==> src/rtl/noc_pkg.sv <==
// rtl/noc_pkg.sv - shared router constants, arbiter state encoding and index helpers
package noc_pkg;

  localparam int NPORT = 5;
  localparam int OWNW  = 3;

  typedef enum logic {
    IDLE = 1'b0,
    HOLD = 1'b1
  } state_t;

  function automatic logic [NPORT-1:0] onehot(input logic [OWNW-1:0] idx);
    logic [NPORT-1:0] v;
    v = '0;
    for (int i = 0; i < NPORT; i++) begin
      if (idx == OWNW'(i)) v[i] = 1'b1;
    end
    return v;
  endfunction

  function automatic logic [OWNW-1:0] to_idx(input logic [NPORT-1:0] oh);
    logic [OWNW-1:0] idx;
    idx = '0;
    for (int i = 0; i < NPORT; i++) begin
      if (oh[i]) idx = OWNW'(i);
    end
    return idx;
  endfunction

  // Increment modulo NPORT, so indices never leave 0..NPORT-1.
  function automatic logic [OWNW-1:0] wrap_inc(input logic [OWNW-1:0] idx);
    return (idx == OWNW'(NPORT - 1)) ? '0 : idx + OWNW'(1);
  endfunction

endpackage

==> src/rtl/rr_pick.sv <==
// rtl/rr_pick.sv - combinational round-robin picker starting the search at ptr
module rr_pick
  import noc_pkg::*;
(
  input  logic [NPORT-1:0] req,
  input  logic [OWNW-1:0]  ptr,
  output logic [NPORT-1:0] win_onehot,
  output logic [OWNW-1:0]  win_idx,
  output logic             any
);

  logic [OWNW-1:0] cand;
  logic            found;

  always_comb begin
    win_onehot = '0;
    cand       = ptr;
    found      = 1'b0;
    for (int k = 0; k < NPORT; k++) begin
      if (!found && req[cand]) begin
        win_onehot = onehot(cand);
        found      = 1'b1;
      end
      cand = wrap_inc(cand);
    end
  end

  assign win_idx = to_idx(win_onehot);
  assign any     = |req;

endmodule

==> src/rtl/outport_wh_arb.sv <==
// rtl/outport_wh_arb.sv - wormhole output-port arbiter: round-robin pick, lock head to tail
module outport_wh_arb
  import noc_pkg::*;
(
  input  logic             clk,
  input  logic             rst_,
  input  logic [NPORT-1:0] req,
  input  logic [NPORT-1:0] tail,
  input  logic             credit_ok,
  output logic [NPORT-1:0] sel,
  output logic [NPORT-1:0] grt,
  output logic [OWNW-1:0]  owner,
  output logic             busy
);

  state_t          state_q, state_d;
  logic [OWNW-1:0] ptr_q, ptr_d;
  logic [OWNW-1:0] owner_q, owner_d;
  logic [NPORT-1:0] sel_q, sel_d;
  logic [NPORT-1:0] win_onehot;
  logic [OWNW-1:0]  win_idx;
  logic             any;
  logic             xfer;

  rr_pick u_pick (
    .req       (req),
    .ptr       (ptr_q),
    .win_onehot(win_onehot),
    .win_idx   (win_idx),
    .any       (any)
  );

  always_ff @(posedge clk or negedge rst_) begin
    if (!rst_) begin
      state_q <= IDLE;
      ptr_q   <= '0;
      owner_q <= '0;
      sel_q   <= '0;
    end else begin
      state_q <= state_d;
      ptr_q   <= ptr_d;
      owner_q <= owner_d;
      sel_q   <= sel_d;
    end
  end

  always_comb begin
    state_d = state_q;
    ptr_d   = ptr_q;
    owner_d = owner_q;
    sel_d   = sel_q;
    xfer    = 1'b0;
    case (state_q)
      IDLE: begin
        if (any && credit_ok) begin
          state_d = HOLD;
          owner_d = win_idx;
          sel_d   = win_onehot;
        end
      end
      HOLD: begin
        xfer = req[owner_q] && credit_ok;
        // Pointer moves only when the packet closes, so waiting inputs keep their turn.
        if (xfer && tail[owner_q]) begin
          state_d = IDLE;
          owner_d = '0;
          sel_d   = '0;
          ptr_d   = wrap_inc(owner_q);
        end
      end
      default: state_d = IDLE;
    endcase
  end

  assign grt   = xfer ? onehot(owner_q) : '0;
  assign sel   = sel_q;
  assign owner = owner_q;
  assign busy  = (state_q == HOLD);

endmodule

==> config.mk <==
export PLATFORM = ihp-sg13g2
export DESIGN_NAME = outport_wh_arb
export DESIGN_NICKNAME = d
export VERILOG_FILES = /design/src/rtl/noc_pkg.sv /design/src/rtl/rr_pick.sv /design/src/rtl/outport_wh_arb.sv
export SDC_FILE = /design/constraint.sdc
export NUM_CORES = 1
export LEC_CHECK = 0
export BUFFER_PORTS_ARGS = -buffer_cell sg13g2_buf_2
export CAP_MARGIN = 25
export CORE_MARGIN = 25
export CORE_UTILIZATION = 30
export DETAILED_ROUTE_END_ITERATION = 12
export PLACE_DENSITY = 0.44
export SLEW_MARGIN = 20
export SYNTH_ARGS = -nofsm -noshare
export SYNTH_HDL_FRONTEND = slang
export SYNTH_HIERARCHICAL = 1
export SYNTH_SLANG_ARGS = --single-unit
==> constraint.sdc <==
create_clock -name clk -period 4.1 [get_ports clk]
set_input_delay 0.41 -clock clk [delete_from_list [all_inputs] [get_ports clk]]
set_output_delay 0.41 -clock clk [all_outputs]
set_load 0.02 [all_outputs]
==> ihp-sg13g2_excerpts/config.mk <==
# From ihp-sg13g2/config.mk (excerpt)
# A value set with ?= is a default, which the design's own settings replace.
export DONT_USE_CELLS += \
sg13g2_lgcp_1 \
sg13g2_sighold \
sg13g2_slgcp_1 \
sg13g2_dfrbp_2
export MIN_ROUTING_LAYER    ?= Metal2
export MAX_ROUTING_LAYER    ?= Metal5
==> ihp-sg13g2_excerpts/tech.lef <==
# From ihp-sg13g2/lef/sg13g2_tech.lef (excerpt)
LAYER Metal1
  TYPE ROUTING ;
  DIRECTION HORIZONTAL ;
  PITCH 0.42 ;
  WIDTH 0.16 ;
END Metal1
LAYER Metal2
  TYPE ROUTING ;
  DIRECTION VERTICAL ;
  PITCH 0.48 ;
  WIDTH 0.20 ;
END Metal2
LAYER Metal3
  TYPE ROUTING ;
  DIRECTION HORIZONTAL ;
  PITCH 0.42 ;
  WIDTH 0.20 ;
END Metal3
LAYER Metal4
  TYPE ROUTING ;
  DIRECTION VERTICAL ;
  PITCH 0.48 ;
  WIDTH 0.20 ;
END Metal4
LAYER Metal5
  TYPE ROUTING ;
  DIRECTION HORIZONTAL ;
  PITCH 0.42 ;
  WIDTH 0.20 ;
END Metal5
# From ihp-sg13g2/lef/sg13g2_stdcell.lef (excerpt)
SITE CoreSite
  CLASS CORE ;
  SIZE 0.48 BY 3.78 ;
END CoreSite
==> ihp-sg13g2_excerpts/setRC.tcl <==
# From ihp-sg13g2/setRC.tcl (excerpt)
# kohm/um and pF/um, for estimates until the routed wires are extracted.
set_layer_rc -layer Metal2 -resistance 2.53519E-03 -capacitance 1.69121E-04
set_layer_rc -layer Metal3 -resistance 1.54329E-03 -capacitance 1.82832E-04
set_layer_rc -layer Metal4 -resistance 6.31424E-04 -capacitance 1.66454E-04
set_layer_rc -layer Metal5 -resistance 6.84051E-04 -capacitance 8.57431E-05
set_wire_rc -signal -resistance 2.07259E-03 -capacitance 1.73072E-04
set_wire_rc -clock -resistance 2.48603E-03 -capacitance 1.44812E-04
==> ihp-sg13g2_excerpts/cells.lib <==
/* Excerpt of the cell library that the flow read, with its values unchanged. It holds, for a
   selection of cell families, the type with the most instances after synthesis (run 1). It also
   covers part of the worst setup path after synthesis (run 1). Delay tables are given for some arcs
   of that path, cut to the rows and columns near its slews and loads. Where several tables fit an
   arc's edges, the slowest sets its delay; tables that set no delay on this path are left out.
   Further tables are examples, with their first few index points only. Other cells, attributes and
   tables are omitted. */
/* ihp-sg13g2/lib/sg13g2_stdcell_typ_1p20V_25C.lib */
library (sg13g2_stdcell_typ_1p20V_25C) {
  delay_model : table_lookup;
  capacitive_load_unit (1,pf);
  leakage_power_unit : "1pW";
  time_unit : "1ns";
  voltage_unit : "1V";
  nom_temperature : 25;
  nom_voltage : 1.2;
  operating_conditions (sg13g2_stdcell_typ_1p20V_25C) {
    process : 1;
    temperature : 25;
    voltage : 1.2;
  }
  lu_table_template (TIMING_DELAY_7x7ds1) {
    variable_1 : input_net_transition;
    variable_2 : total_output_net_capacitance;
  }
  power_lut_template (passive_POWER_7x1ds1) {
    variable_1 : input_transition_time;
  }
  cell (sg13g2_a21oi_1) {
    area : 9.072;
    cell_leakage_power : 114.477;
    pin (Y) {
      direction : "output";
      function : "!((A1*A2)+B1)";
    }
    pin (A1) {
      direction : "input";
      capacitance : 0.00301392;
      rise_capacitance : 0.00298592;
      fall_capacitance : 0.00304192;
    }
    pin (A2) {
      direction : "input";
      capacitance : 0.00304949;
      rise_capacitance : 0.00309582;
      fall_capacitance : 0.00300316;
    }
    pin (B1) {
      direction : "input";
      capacitance : 0.00287829;
      rise_capacitance : 0.0029488;
      fall_capacitance : 0.00280779;
    }
  }
  cell (sg13g2_a221oi_1) {
    area : 14.5152;
    pin (Y) {
      direction : "output";
      function : "!((A1*A2)+(B1*B2)+C1)";
      timing () {
        related_pin : "B1";
        timing_sense : negative_unate;
        timing_type : combinational;
        when : "(A1 * !A2 * B2 * !C1)";
        cell_rise (TIMING_DELAY_7x7ds1) {
          index_1 ("0.0186, 0.0966");
          index_2 ("0.001, 0.0234");
          values ( \
            "0.0954356, 0.296232", \
            "0.122105, 0.32595" \
          );
        }
      }
    }
    pin (A1) {
      direction : "input";
      capacitance : 0.00296655;
      rise_capacitance : 0.00294125;
      fall_capacitance : 0.00299185;
    }
    pin (A2) {
      direction : "input";
      capacitance : 0.00300247;
      rise_capacitance : 0.00305076;
      fall_capacitance : 0.00295419;
    }
    pin (B1) {
      direction : "input";
      capacitance : 0.00292453;
      rise_capacitance : 0.00291621;
      fall_capacitance : 0.00293285;
    }
    pin (B2) {
      direction : "input";
      capacitance : 0.00302059;
      rise_capacitance : 0.00308525;
      fall_capacitance : 0.00295594;
    }
    pin (C1) {
      direction : "input";
      capacitance : 0.0028559;
      rise_capacitance : 0.00293337;
      fall_capacitance : 0.00277843;
    }
  }
  cell (sg13g2_and2_1) {
    area : 9.072;
    pin (X) {
      direction : "output";
      function : "(A*B)";
      timing () {
        related_pin : "A";
        timing_sense : positive_unate;
        timing_type : combinational;
        cell_fall (TIMING_DELAY_7x7ds1) {
          index_1 ("0.0186, 0.0966");
          index_2 ("0.001, 0.0234");
          values ( \
            "0.0563805, 0.112298", \
            "0.0899375, 0.147249" \
          );
        }
      }
    }
    pin (A) {
      direction : "input";
      capacitance : 0.00254256;
      rise_capacitance : 0.00254437;
      fall_capacitance : 0.00254074;
    }
    pin (B) {
      direction : "input";
      capacitance : 0.00253612;
      rise_capacitance : 0.0025895;
      fall_capacitance : 0.00248274;
    }
  }
  cell (sg13g2_dfrbpq_1) {
    area : 48.9888;
    cell_leakage_power : 510.516;
    pin (Q) {
      direction : "output";
      function : "IQ";
    }
    pin (CLK) {
      direction : "input";
      capacitance : 0.00276968;
      rise_capacitance : 0.00296935;
      fall_capacitance : 0.00253673;
      internal_power () {
        rise_power (passive_POWER_7x1ds1) {
          index_1 ("0.0186, 0.0966");
          values ( \
            "0.0110468, 0.0106605" \
          );
        }
      }
    }
    pin (D) {
      direction : "input";
      capacitance : 0.00141962;
      rise_capacitance : 0.00140953;
      fall_capacitance : 0.00142972;
    }
    pin (RESET_B) {
      direction : "input";
      capacitance : 0.00508666;
      rise_capacitance : 0.00509659;
      fall_capacitance : 0.00507838;
    }
    ff (IQ,IQN) {
      clear : "RESET_B'";
      clocked_on : "CLK";
      next_state : "D";
    }
  }
  cell (sg13g2_mux2_1) {
    area : 18.144;
    cell_leakage_power : 246.339;
    pin (X) {
      direction : "output";
      function : "(!S*A0)+(S*A1)";
      timing () {
        related_pin : "A1";
        timing_sense : positive_unate;
        timing_type : combinational;
        cell_fall (TIMING_DELAY_7x7ds1) {
          index_1 ("0.0186, 0.0966");
          index_2 ("0.001, 0.0234, 0.039");
          values ( \
            "0.0969935, 0.171768, 0.209285", \
            "0.128675, 0.204437, 0.242149" \
          );
        }
      }
    }
    pin (A0) {
      direction : "input";
      capacitance : 0.00278055;
      rise_capacitance : 0.00282301;
      fall_capacitance : 0.00273808;
    }
    pin (A1) {
      direction : "input";
      capacitance : 0.00288461;
      rise_capacitance : 0.0029269;
      fall_capacitance : 0.00284232;
    }
    pin (S) {
      direction : "input";
      capacitance : 0.00505031;
      rise_capacitance : 0.00509659;
      fall_capacitance : 0.00500403;
    }
  }
  cell (sg13g2_nand3_1) {
    area : 9.072;
    pin (Y) {
      direction : "output";
      function : "!(A*B*C)";
      timing () {
        related_pin : "A";
        timing_sense : negative_unate;
        timing_type : combinational;
        cell_fall (TIMING_DELAY_7x7ds1) {
          index_1 ("0.174, 0.3294, 0.6408");
          index_2 ("0.001, 0.0234");
          values ( \
            "0.0856332, 0.252329", \
            "0.108146, 0.311207", \
            "0.140848, 0.401689" \
          );
        }
      }
    }
    pin (A) {
      direction : "input";
      capacitance : 0.00287977;
      rise_capacitance : 0.00291574;
      fall_capacitance : 0.0028438;
    }
    pin (B) {
      direction : "input";
      capacitance : 0.00300949;
      rise_capacitance : 0.00311491;
      fall_capacitance : 0.00290407;
    }
    pin (C) {
      direction : "input";
      capacitance : 0.00297917;
      rise_capacitance : 0.00310025;
      fall_capacitance : 0.00285809;
    }
  }
  cell (sg13g2_nor2b_1) {
    area : 9.072;
    cell_leakage_power : 130.258;
    pin (Y) {
      direction : "output";
      function : "!(A+!B_N)";
      timing () {
        related_pin : "B_N";
        timing_sense : positive_unate;
        timing_type : combinational;
        cell_fall (TIMING_DELAY_7x7ds1) {
          index_1 ("0.0186, 0.0966, 0.174");
          index_2 ("0.001, 0.0234");
          values ( \
            "0.0589287, 0.112919", \
            "0.0923238, 0.147495", \
            "0.113054, 0.169206" \
          );
        }
      }
    }
    pin (A) {
      direction : "input";
      capacitance : 0.00292348;
      rise_capacitance : 0.00299738;
      fall_capacitance : 0.00284958;
    }
    pin (B_N) {
      direction : "input";
      capacitance : 0.00226593;
      rise_capacitance : 0.00229613;
      fall_capacitance : 0.00223574;
    }
  }
  cell (sg13g2_o21ai_1) {
    area : 9.072;
    cell_leakage_power : 126.64;
    pin (Y) {
      direction : "output";
      function : "!((A1+A2)*B1)";
      timing () {
        related_pin : "A2";
        timing_sense : negative_unate;
        timing_type : combinational;
        cell_rise (TIMING_DELAY_7x7ds1) {
          index_1 ("0.0186, 0.0966");
          index_2 ("0.001, 0.0234");
          values ( \
            "0.0584838, 0.216364", \
            "0.0878974, 0.251992" \
          );
        }
      }
    }
    pin (A1) {
      direction : "input";
      capacitance : 0.00337155;
      rise_capacitance : 0.00346418;
      fall_capacitance : 0.00327892;
    }
    pin (A2) {
      direction : "input";
      capacitance : 0.0033406;
      rise_capacitance : 0.00352754;
      fall_capacitance : 0.00315366;
    }
    pin (B1) {
      direction : "input";
      capacitance : 0.00320963;
      rise_capacitance : 0.00329962;
      fall_capacitance : 0.00311964;
    }
  }
}
=== The excerpt's cells in the synthesized netlist (run 1) ===
{| class="wikitable"
|+ Cells by type
! cell type !! number !! total area (µm²)
|-
| o21ai_1 || 15 || 136.1
|-
| mux2_1 || 14 || 254.0
|-
| nor2b_1 || 13 || 117.9
|-
| dfrbpq_1 || 12 || 587.9
|-
| a21oi_1 || 10 || 90.7
|-
| and2_1 || 7 || 63.5
|-
| nand3_1 || 7 || 63.5
|-
| a221oi_1 || 4 || 58.1
|-
| types not in the excerpt (25) || 95 || 1061.3
|-
| all cells || 177 || 2433.0
|}

=== Worst setup path after synthesis (run 1), arc by arc ===
OpenSTA, ideal clock, no wires.

* Path type: input -> register
* Input arrival: 0.4100 ns

{| class="wikitable"
|+ Arcs
! cell type !! pins !! edges !! input slew (ns) !! load capacitance (pF) !! arc delay (ns)
|-
| and2_1 || A to X || fall to fall || 0.0000 || 0.0084 || 0.0668
|-
| o21ai_1 || A2 to Y || fall to rise || 0.0385 || 0.0059 || 0.1009
|-
| a221oi_1 || A2 to Y || rise to fall || 0.0967 || 0.0084 || 0.1229
|-
| a21oi_2 || B1 to Y || fall to rise || 0.1004 || 0.0138 || 0.1081
|-
| mux2_1 || S to X || rise to fall || 0.0937 || 0.0029 || 0.1764
|-
| a221oi_1 || B1 to Y || fall to rise || 0.0354 || 0.0088 || 0.1709
|-
| nand3_1 || A to Y || rise to fall || 0.1786 || 0.0022 || 0.0956
|-
| nor2b_1 || B_N to Y || fall to fall || 0.0713 || 0.0028 || 0.0860
|-
| mux2_1 || A1 to X || fall to fall || 0.0366 || 0.0014 || 0.1057
|}

* Arrival: 1.4433 ns
* Required time: 3.9781 ns
* Slack: 2.5348 ns

==> impl_metrics.ini, run 1 <==
[run_status]
status = finished, final reports clean

[clocking]
clock_sinks = 12
cts_max_level = 1
clk_pin_slew_ns = 0.05
cts_setup_buffers = 0
cts.hold.buffers_added = 0
cts.repair.resized = 0
clk_latency_ns = 0.17
clock-root-buffer = buf_4
numCtsBuffers = 3
clockBufferDepth = 2
cts_tree = done

[worst_setup_path]
path_cells = buf_1 -> buf_1 -> or2_1 -> a221oi_1 -> a221oi_1 -> or2_1 -> nor2b_2 -> a221oi_1 -> nand3_1 -> nor2b_1 -> mux2_1
r2r_cells = 11
cp.buffers_inverters = 2
timing.setup.critical_path_class = flop to flop
critPathArrivalTime_ns = 2.05
required_ns = 4.16
crit_slowest_cell = dfrbpq_1
cp_max_fo = 8
max_stage_delay_ns = 0.25
cp.depth = 11
cp-end-kind = flop
crit_top_cell = a221oi_1
start_kind = flop
cp_top_family = compound AO/OA/AOI/OAI gates

[synthesis]
synthTopCellsByCount = o21ai_1, mux2_1, nor2b_1
yosysMostFrequentCell = o21ai_1
yosys_warnings = 4
yosysTopAreaCell = dfrbpq_1
synth.avg_cell_area_um2 = 13.7
ys_seq_area_frac = 0.242
yosys.cell_types.count = 33
synthTopCellsByArea = dfrbpq_1, mux2_1, o21ai_1
synth_fp_nets = 190
synth_top_flop_cell = dfrbpq_1
syn_inst = 177
postSynthRegisterBits = 12
netlist.area_leader.share = 0.242
netlist_area_mm2 = 0.00243

[global_route]
grt_remaining_overflow = 0
grt_pass1_vias = 1336
grt_pass1_wl_um = 8720
grt_max_degree = 9
grt_util_all_layers = 0.0382
antenna_found_initial = 0

[timing]
hold_violations = 0
setup_violations = 0
drv_fanout = 0
finalCriticalPeriod_ns = 1.99
slew_headroom = 0.823
clock.fmax_mhz = 503
fin_worst_skew_ns = 0.00240
grt_setup_unrepaired = no
fin_tns_setup_ns = 0
tightest_slew_ns = 0.443
min_period_over_period = 0.485
final_max_slew_viol_count = 0

[routing]
drt-vias-per-instance = 6.66
drt_first_iter_violations = 85
postRouteWirelength_um = 5390
wire_per_inst_um = 25.9
via_count = 1386
drc = 0
firstDrtPassIters = 4
antenna_left = 0

[cells_and_area]
multi_input_area_mm2 = 0.00156
ff_latch_area_um2 = 588
diodes = 0
fin_nets = 223
fill_cells = 540
drive_above_1_share = 0.178
fin_cells = 208
areaGrowthSynthToFinish_pct = 6.26

[die]
nWellTaps = 0
die_area_mm2 = 0.0196
die_w_um = 140
core_area_mm2 = 0.00776
dieHeight_um = 140
initial_core_util = 0.313
fp-row-count = 23
io-pin-count = 27

[place]
io_buffers = 26
dp_hpwl_um = 4420
routabilityCongestion = 0.529
place_inst = 205

[pwr]
peakVddDrop_v = 0.00105
power.total_mw = 0.708
pwr_density_cell_mw_per_mm2 = 274
leakagePower_nw = 331

[min_path]
min_path_type = flop to flop
min_delay_path_depth = 1

[flow_run]
maxCapViolCount = 0
-- worst paths after layout --
path | start | end | slack, ns
min in group asynchronous | rst_ | sel[3] | 0.44
worst min register to register | sel[4] | sel[4] | 0.32
worst max register to register | ptr_q[0] | owner[0] | 2.11
max in group asynchronous | rst_ | owner[2] | 3.33
worst max-delay path | ptr_q[0] | owner[0] | 2.11
worst min-delay path | sel[4] | sel[4] | 0.32
-- power by group --
| group | total (mW) | internal (mW) | switching, mW |
|---|---|---|---|
| combinational | 0.422 | 0.197 | 0.225 |
| sequential | 0.235 | 0.208 | 0.0268 |
| clock | 0.0514 | 0.0269 | 0.0242 |
-- cells by family after synthesis --
logic type,after synthesis,share of synthesized area
simple gates,88,0.336
compound gates,36,0.152
xor+xnor,3,0.0179
flops,12,0.242
buf+inv,22,0.116
mux,16,0.136
-- cell type report --
type	instances	share of cell area
multi-input cells	143	0.604
inverters	11	0.0239
flip-flops and latches	12	0.227
repair buffers	39	0.128
clock buffers	3	0.0168
-- per-layer routing --
| layer | GRT usage | vias up | wire [µm] |
|---|---|---|---|
| Metal4 | 0 | 0 | 161 |
| Metal3 | 0.0559 | 32 | 2470 |
| Metal1 | - | 693 | - |
| Metal2 | 0.103 | 661 | 2760 |
| Metal5 | 0 | - | 0 |
-- metrics by stage --
stage,area (µm²),hold WS [ns],util,setup WS [ns]
detailed placement,2540,0.310,0.327,2.14
CTS,2590,0.325,0.333,2.14
global route,2590,0.336,0.333,1.93
global placement,2540,0.309,0.327,2.14
floorplan,2430,0.349,-,2.53
finish,2590,0.321,0.333,2.11
-- placed cells by master, fill, tap and decap left out, types with 7 or more instances in the layout --
| master | n |
|---|---|
| nand2_1 | 8 |
| o21ai_1 | 15 |
| dfrbpq_1 | 12 |
| buf_1 | 13 |
| inv_1 | 10 |
| and2_1 | 7 |
| nand3_1 | 7 |
| a21oi_1 | 10 |
| nor3_1 | 9 |
| nor2_1 | 11 |
| buf_2 | 26 |
| mux2_1 | 14 |
| nor2b_1 | 13 |
| nand2b_1 | 9 |
-- flip-flops by register name, summed over array words and instances (netlist names) --
register  flops
sel           5
ptr_q         3
busy          1
owner         3
-- worst reg2reg max path, stage delays in order (launching register included) --
cell and delay, ns:
dfrbpq_1 0.25, buf_1 0.19, buf_1 0.20, or2_1 0.12, a221oi_1 0.11, a221oi_1 0.25
or2_1 0.18, nor2b_2 0.05, a221oi_1 0.22, nand3_1 0.11, nor2b_1 0.09, mux2_1 0.11
Power figures use the tool's default switching activity.
==> run 2: changes to the inputs <==
--- a/config.mk
+++ b/config.mk
@@ -10,7 +10,7 @@
 export CORE_MARGIN = 25
 export CORE_UTILIZATION = 30
 export DETAILED_ROUTE_END_ITERATION = 12
-export PLACE_DENSITY = 0.44
+export PLACE_DENSITY = 0.46
 export SLEW_MARGIN = 20
 export SYNTH_ARGS = -nofsm -noshare
 export SYNTH_HDL_FRONTEND = slang
==> constraint.sdc (replaced) <==
create_clock -name clk -period 1.65 [get_ports clk]
set_input_delay 0.165 -clock clk [delete_from_list [all_inputs] [get_ports clk]]
set_output_delay 0.165 -clock clk [all_outputs]
set_load 0.02 [all_outputs]
==> run 2 against run 1 <==
Against the previous run:
- via count up 4.4%
- flip-flop and latch count unchanged
- first-iteration DRC count grew 32%
- hold slack worse by 0.13 ns
- critical endpoint unchanged
- largest cell class unchanged
==> impl_metrics.ini, run 2 (same netlist as run 1, synthesis figures left out) <==
[run_status]
status = finished, final reports clean

[worst_setup_path]
reg2reg_to = owner[0]
cp-end-kind = flop
timing.setup.critical_path_class = flop to flop
endpoint = owner[0]
r2r_cells = 10
required_ns = 1.72
cp_max_fo = 8
critical_path.startpoint = ptr_q[0]
start_kind = flop
rrSetupSlack_ns = 0.09
r2r-start = ptr_q[0]
critPathArrivalTime_ns = 1.63

[timing]
drv_fanout = 0
min_period_over_period = 0.946
hold_violations = 0
fin_worst_skew_ns = 0.00715
grt_setup_unrepaired = yes
fin_ws_ns = 0.0899
tightest_slew_ns = 0.441
clock.fmax_mhz = 641
setup_violations = 0
slew_headroom = 0.824
fin_tns_setup_ns = 0
final_max_slew_viol_count = 0
finalCriticalPeriod_ns = 1.56
whs_ns = 0.187

[cells_and_area]
drive_above_1_share = 0.211
diodes = 0
areaGrowthSynthToFinish_pct = 15.2
final_cell_mix = buf_1, buf_2, o21ai_1
stdcell_area_mm2 = 0.00280
fin_util = 0.361
fill_cells = 530
final_common_cell = buf_1
largest_reg_flops = 5
fin_nets = 243

[routing]
firstDrtPassIters = 4
dr_wl_metal4_um = 191
postRouteWirelength_um = 5780
wire_per_inst_um = 25.4
metal3_length_um = 2570
drt_first_iter_violations = 112
via_count = 1447
drt-vias-per-instance = 6.35
antenna_left = 0
wl_metal2_um = 3030
drc = 0

[flow_run]
maxCapViolCount = 0

[min_path]
min_from = credit_ok
min_path_type = input port to flop

[die]
dieHeight_um = 140
die_w_um = 140
initial_core_util = 0.313
fp-row-count = 23
die_area_mm2 = 0.0196
nWellTaps = 0
core_area_mm2 = 0.00776
io-pin-count = 27

[pwr]
p_clk_frac = 0.068
switching_power_mw = 0.742
leakagePower_nw = 320
p_int_mw = 1.18
pwr_density_cell_mw_per_mm2 = 687
peakVddDrop_v = 0.00646
pwr-share-seq = 0.307
combinationalPowerShare = 0.624
swShare = 0.385

[place]
place_ws_ns = 0.0927
dpl_cell_area_mm2 = 0.00264
dp_hpwl_um = 4700
io_buffers = 26
routabilityCongestion = 0.525

[global_route]
grt_util_all_layers = 0.0402
grt_max_degree = 9
grt_pass1_vias = 1399
antenna_found_initial = 0
grt_remaining_overflow = 0
grt_pass1_wl_um = 9090

[clocking]
clk_latency_ns = 0.18
clockBufferDepth = 2
clock-root-buffer = buf_4
cts.hold.buffers_added = 0
cts_tree = done
numCtsBuffers = 3
clock_sinks = 12
clk_pin_slew_ns = 0.05
cts_max_level = 1
==> run 2: what timing repair did <==
action / CTS / global route
resized for setup: 0 / 10
hold endpoints to repair: 0 / 0
endpoints found under the setup margin: 0 / 6
setup buffers: 0 / 10
==> run 2: layer usage <==
metal,GRT usage,part of all wire
Metal4,0.00118,0.033
Metal3,0.0616,0.44
Metal5,0,0
Metal2,0.103,0.52
==> run 2: cell type report <==
cell class / count / area (µm²) / area share
sequential: 12 / 593 / 0.212
inverter: 11 / 61.7 / 0.0220
multi-input combinational: 143 / 1580 / 0.564
clock buffer: 3 / 43.5 / 0.0155
timing repair buffer: 59 / 524 / 0.187
==> run 2: worst min-delay path by stage <==
stage                 to  slack, ns  depth (start not counted)
floorplan           busy       0.26                          0
global placement    busy       0.30                          2
detailed placement  busy       0.31                          2
CTS                 busy       0.18                          3
global route        busy       0.19                          3
finish              busy       0.19                          3
==> run 2: power groups by stage <==
stage | registers [mW] | clock network, mW | logic (mW)
after floorplan | 0.607 | 0 | 0.885
after global placement | 0.589 | 0 | 1.12
after detailed placement | 0.591 | 0 | 1.12
after CTS | 0.588 | 0.134 | 1.12
after global routing | 0.606 | 0.148 | 1.32
final | 0.592 | 0.132 | 1.20
==> run 2: through the flow <==
stage          cells  power (mW)
2_1_floorplan    177        1.49
3_3_place_gp     215        1.71
3_5_place_dp     215        1.71
4_1_cts          218        1.84
5_1_grt          228        2.07
6_report         228        1.93
==> run 2: worst max-delay path: stages, from the launching register on <==
cell,delay [ns]
dfrbpq_2,0.23
buf_4,0.13
nor2b_2,0.03
o21ai_1,0.10
a221oi_1,0.13
a21oi_2,0.13
mux2_1,0.19
a221oi_1,0.19
nand3_1,0.12
nor2b_1,0.09
mux2_1,0.11
==> run 3: changes to the inputs <==
--- a/config.mk
+++ b/config.mk
@@ -10,7 +10,7 @@
 export CORE_MARGIN = 25
 export CORE_UTILIZATION = 30
 export DETAILED_ROUTE_END_ITERATION = 12
-export PLACE_DENSITY = 0.46
+export PLACE_DENSITY_LB_ADDON = 0.08
 export SLEW_MARGIN = 20
 export SYNTH_ARGS = -nofsm -noshare
 export SYNTH_HDL_FRONTEND = slang
==> run 3 against run 2 <==
Against the previous run:
- hold slack got worse by 0.0030 ns
- clock skew fell by 0.0050 ns
- flip-flop and latch count did not move
- clock-buffer cell count did not move
- sequential power fell by 1%
- clock power barely moved
- critical endpoint is now sel[3]
- largest cell class unchanged
- largest power group unchanged
- highest routed layer unchanged
==> impl_metrics.ini, run 3 (same netlist as run 1, synthesis figures left out) <==
[place]
dp_hpwl_um = 4640
dpl_cell_area_mm2 = 0.00263
place_inst = 216
routabilityCongestion = 0.519
io_buffers = 26

[clocking]
clk_pin_slew_ns = 0.05
numCtsBuffers = 3
clock_sinks = 12
clk_latency_ns = 0.17
cts_tree = done
clock-root-buffer = buf_4
cts_max_level = 1
clockBufferDepth = 2

[timing]
final_max_slew_viol_count = 0
slew_headroom = 0.820
hold_violations = 0
tightest_slew_ns = 0.451
clock.fmax_mhz = 626
grt_setup_unrepaired = yes
drv_fanout = 0
min_period_over_period = 0.968
finalCriticalPeriod_ns = 1.60
setup_violations = 0
fin_worst_skew_ns = 0.00217

[cells_and_area]
areaGrowthSynthToFinish_pct = 15.8
largest_reg_flops = 5
final_cell_mix = buf_1, buf_2, o21ai_1
multi_input_area_mm2 = 0.00156
diodes = 0
final_common_cell = buf_1
fin_nets = 247
fin_cells = 232
drive_above_1_share = 0.203
fin_util = 0.363
stdcell_area_mm2 = 0.00282
fill_cells = 534
ff_latch_area_um2 = 591

[routing]
drt-vias-per-instance = 6.20
wire_per_inst_um = 24.5
drt_first_iter_violations = 108
antenna_left = 0
drc = 0
firstDrtPassIters = 4
via_count = 1438
postRouteWirelength_um = 5690

[global_route]
grt_max_degree = 9
grt_pass1_vias = 1455
grt_remaining_overflow = 0
grt_pass1_wl_um = 9100
antenna_found_initial = 0
grt_util_all_layers = 0.0402

[die]
die_area_mm2 = 0.0196
core_area_mm2 = 0.00776
die_w_um = 140
dieHeight_um = 140
initial_core_util = 0.313
fp-row-count = 23
nWellTaps = 0
io-pin-count = 27

[worst_setup_path]
cp.buffers_inverters = 3
cp.depth = 11
critPathArrivalTime_ns = 1.66
start_kind = flop
path_cells = buf_4 -> or3_1 -> o21ai_1 -> a221oi_1 -> a21oi_2 -> mux2_1 -> a221oi_1 -> buf_1 -> inv_1 -> nor2b_1 -> mux2_1
cp_top_family = compound AO/OA/AOI/OAI gates
critical_path.startpoint = ptr_q[2]
required_ns = 1.71
timing.setup.critical_path_class = flop to flop
r2r_cells = 11
endpoint = sel[3]
reg2reg_to = sel[3]
crit_slowest_cell = dfrbpq_1
max_stage_delay_ns = 0.21
r2r-start = ptr_q[2]
cp-end-kind = flop
cp_max_fo = 8
rrSetupSlack_ns = 0.05

[pwr]
p_clk_frac = 0.068
power.total_mw = 1.93
pwr_density_cell_mw_per_mm2 = 685
pwr-share-seq = 0.304
combinationalPowerShare = 0.628
peakVddDrop_v = 0.00520
p_int_mw = 1.20
leakagePower_nw = 317
swShare = 0.379
switching_power_mw = 0.732

[run_status]
status = finished, final reports clean

[flow_run]
maxCapViolCount = 0

[min_path]
min_path_type = input port to flop
## run 3: through the flow
step	setup WS, ns	setup TNS, ns	hold WS (ns)
2_1_floorplan	0.162	0	0.262
3_3_place_gp	-0.0269	-0.0477	0.309
3_5_place_dp	-0.0260	-0.0471	0.310
4_1_cts	0.0212	0	0.177
5_1_grt	-0.0728	-0.191	0.195
6_report	0.0534	0	0.184
## run 3: worst register-to-register path, stage by stage, from the launching register on
cell,delay [ns]
dfrbpq_1,0.21
buf_4,0.11
or3_1,0.16
o21ai_1,0.06
a221oi_1,0.09
a21oi_2,0.13
mux2_1,0.19
a221oi_1,0.20
buf_1,0.12
inv_1,0.03
nor2b_1,0.07
mux2_1,0.11
## run 3: how the worst min path moves through the flow
stage,from,end,slack (ns),cells after the start
final,credit_ok,busy,0.18,3
after global routing,credit_ok,busy,0.20,3
after CTS,credit_ok,busy,0.18,3
after detailed placement,sel[0],sel[0],0.31,1
after global placement,sel[3],sel[3],0.31,1
after floorplan,rst_,busy,0.26,0
## run 3: power by group through the flow
| stage | sequential (mW) | clock (mW) | combinational [mW] |
|---|---|---|---|
| floorplan | 0.607 | 0 | 0.885 |
| global placement | 0.585 | 0 | 1.11 |
| detailed placement | 0.588 | 0 | 1.10 |
| CTS | 0.584 | 0.133 | 1.11 |
| global route | 0.600 | 0.147 | 1.34 |
| finish | 0.586 | 0.131 | 1.21 |
## run 3: cell type report
class	count	share of cell area
Sequential cell	12	0.210
Clock buffer	3	0.0155
Multi-Input combinational cell	143	0.555
Timing Repair Buffer	63	0.198
Inverter	11	0.0219
## run 3: what timing repair did
item,CTS,global route
endpoints found under the setup margin,2,6
setup buffers,0,13
pin swaps,0,9
hold buffers,0,0
gates resized for setup,1,9
## run 3: per-layer routing
layer,GRT usage,vias to the layer above,routed length [µm]
Metal4,0,0,123
Metal2,0.104,663,3020
Metal5,0,-,0
Metal1,-,747,-
Metal3,0.0613,28,2540
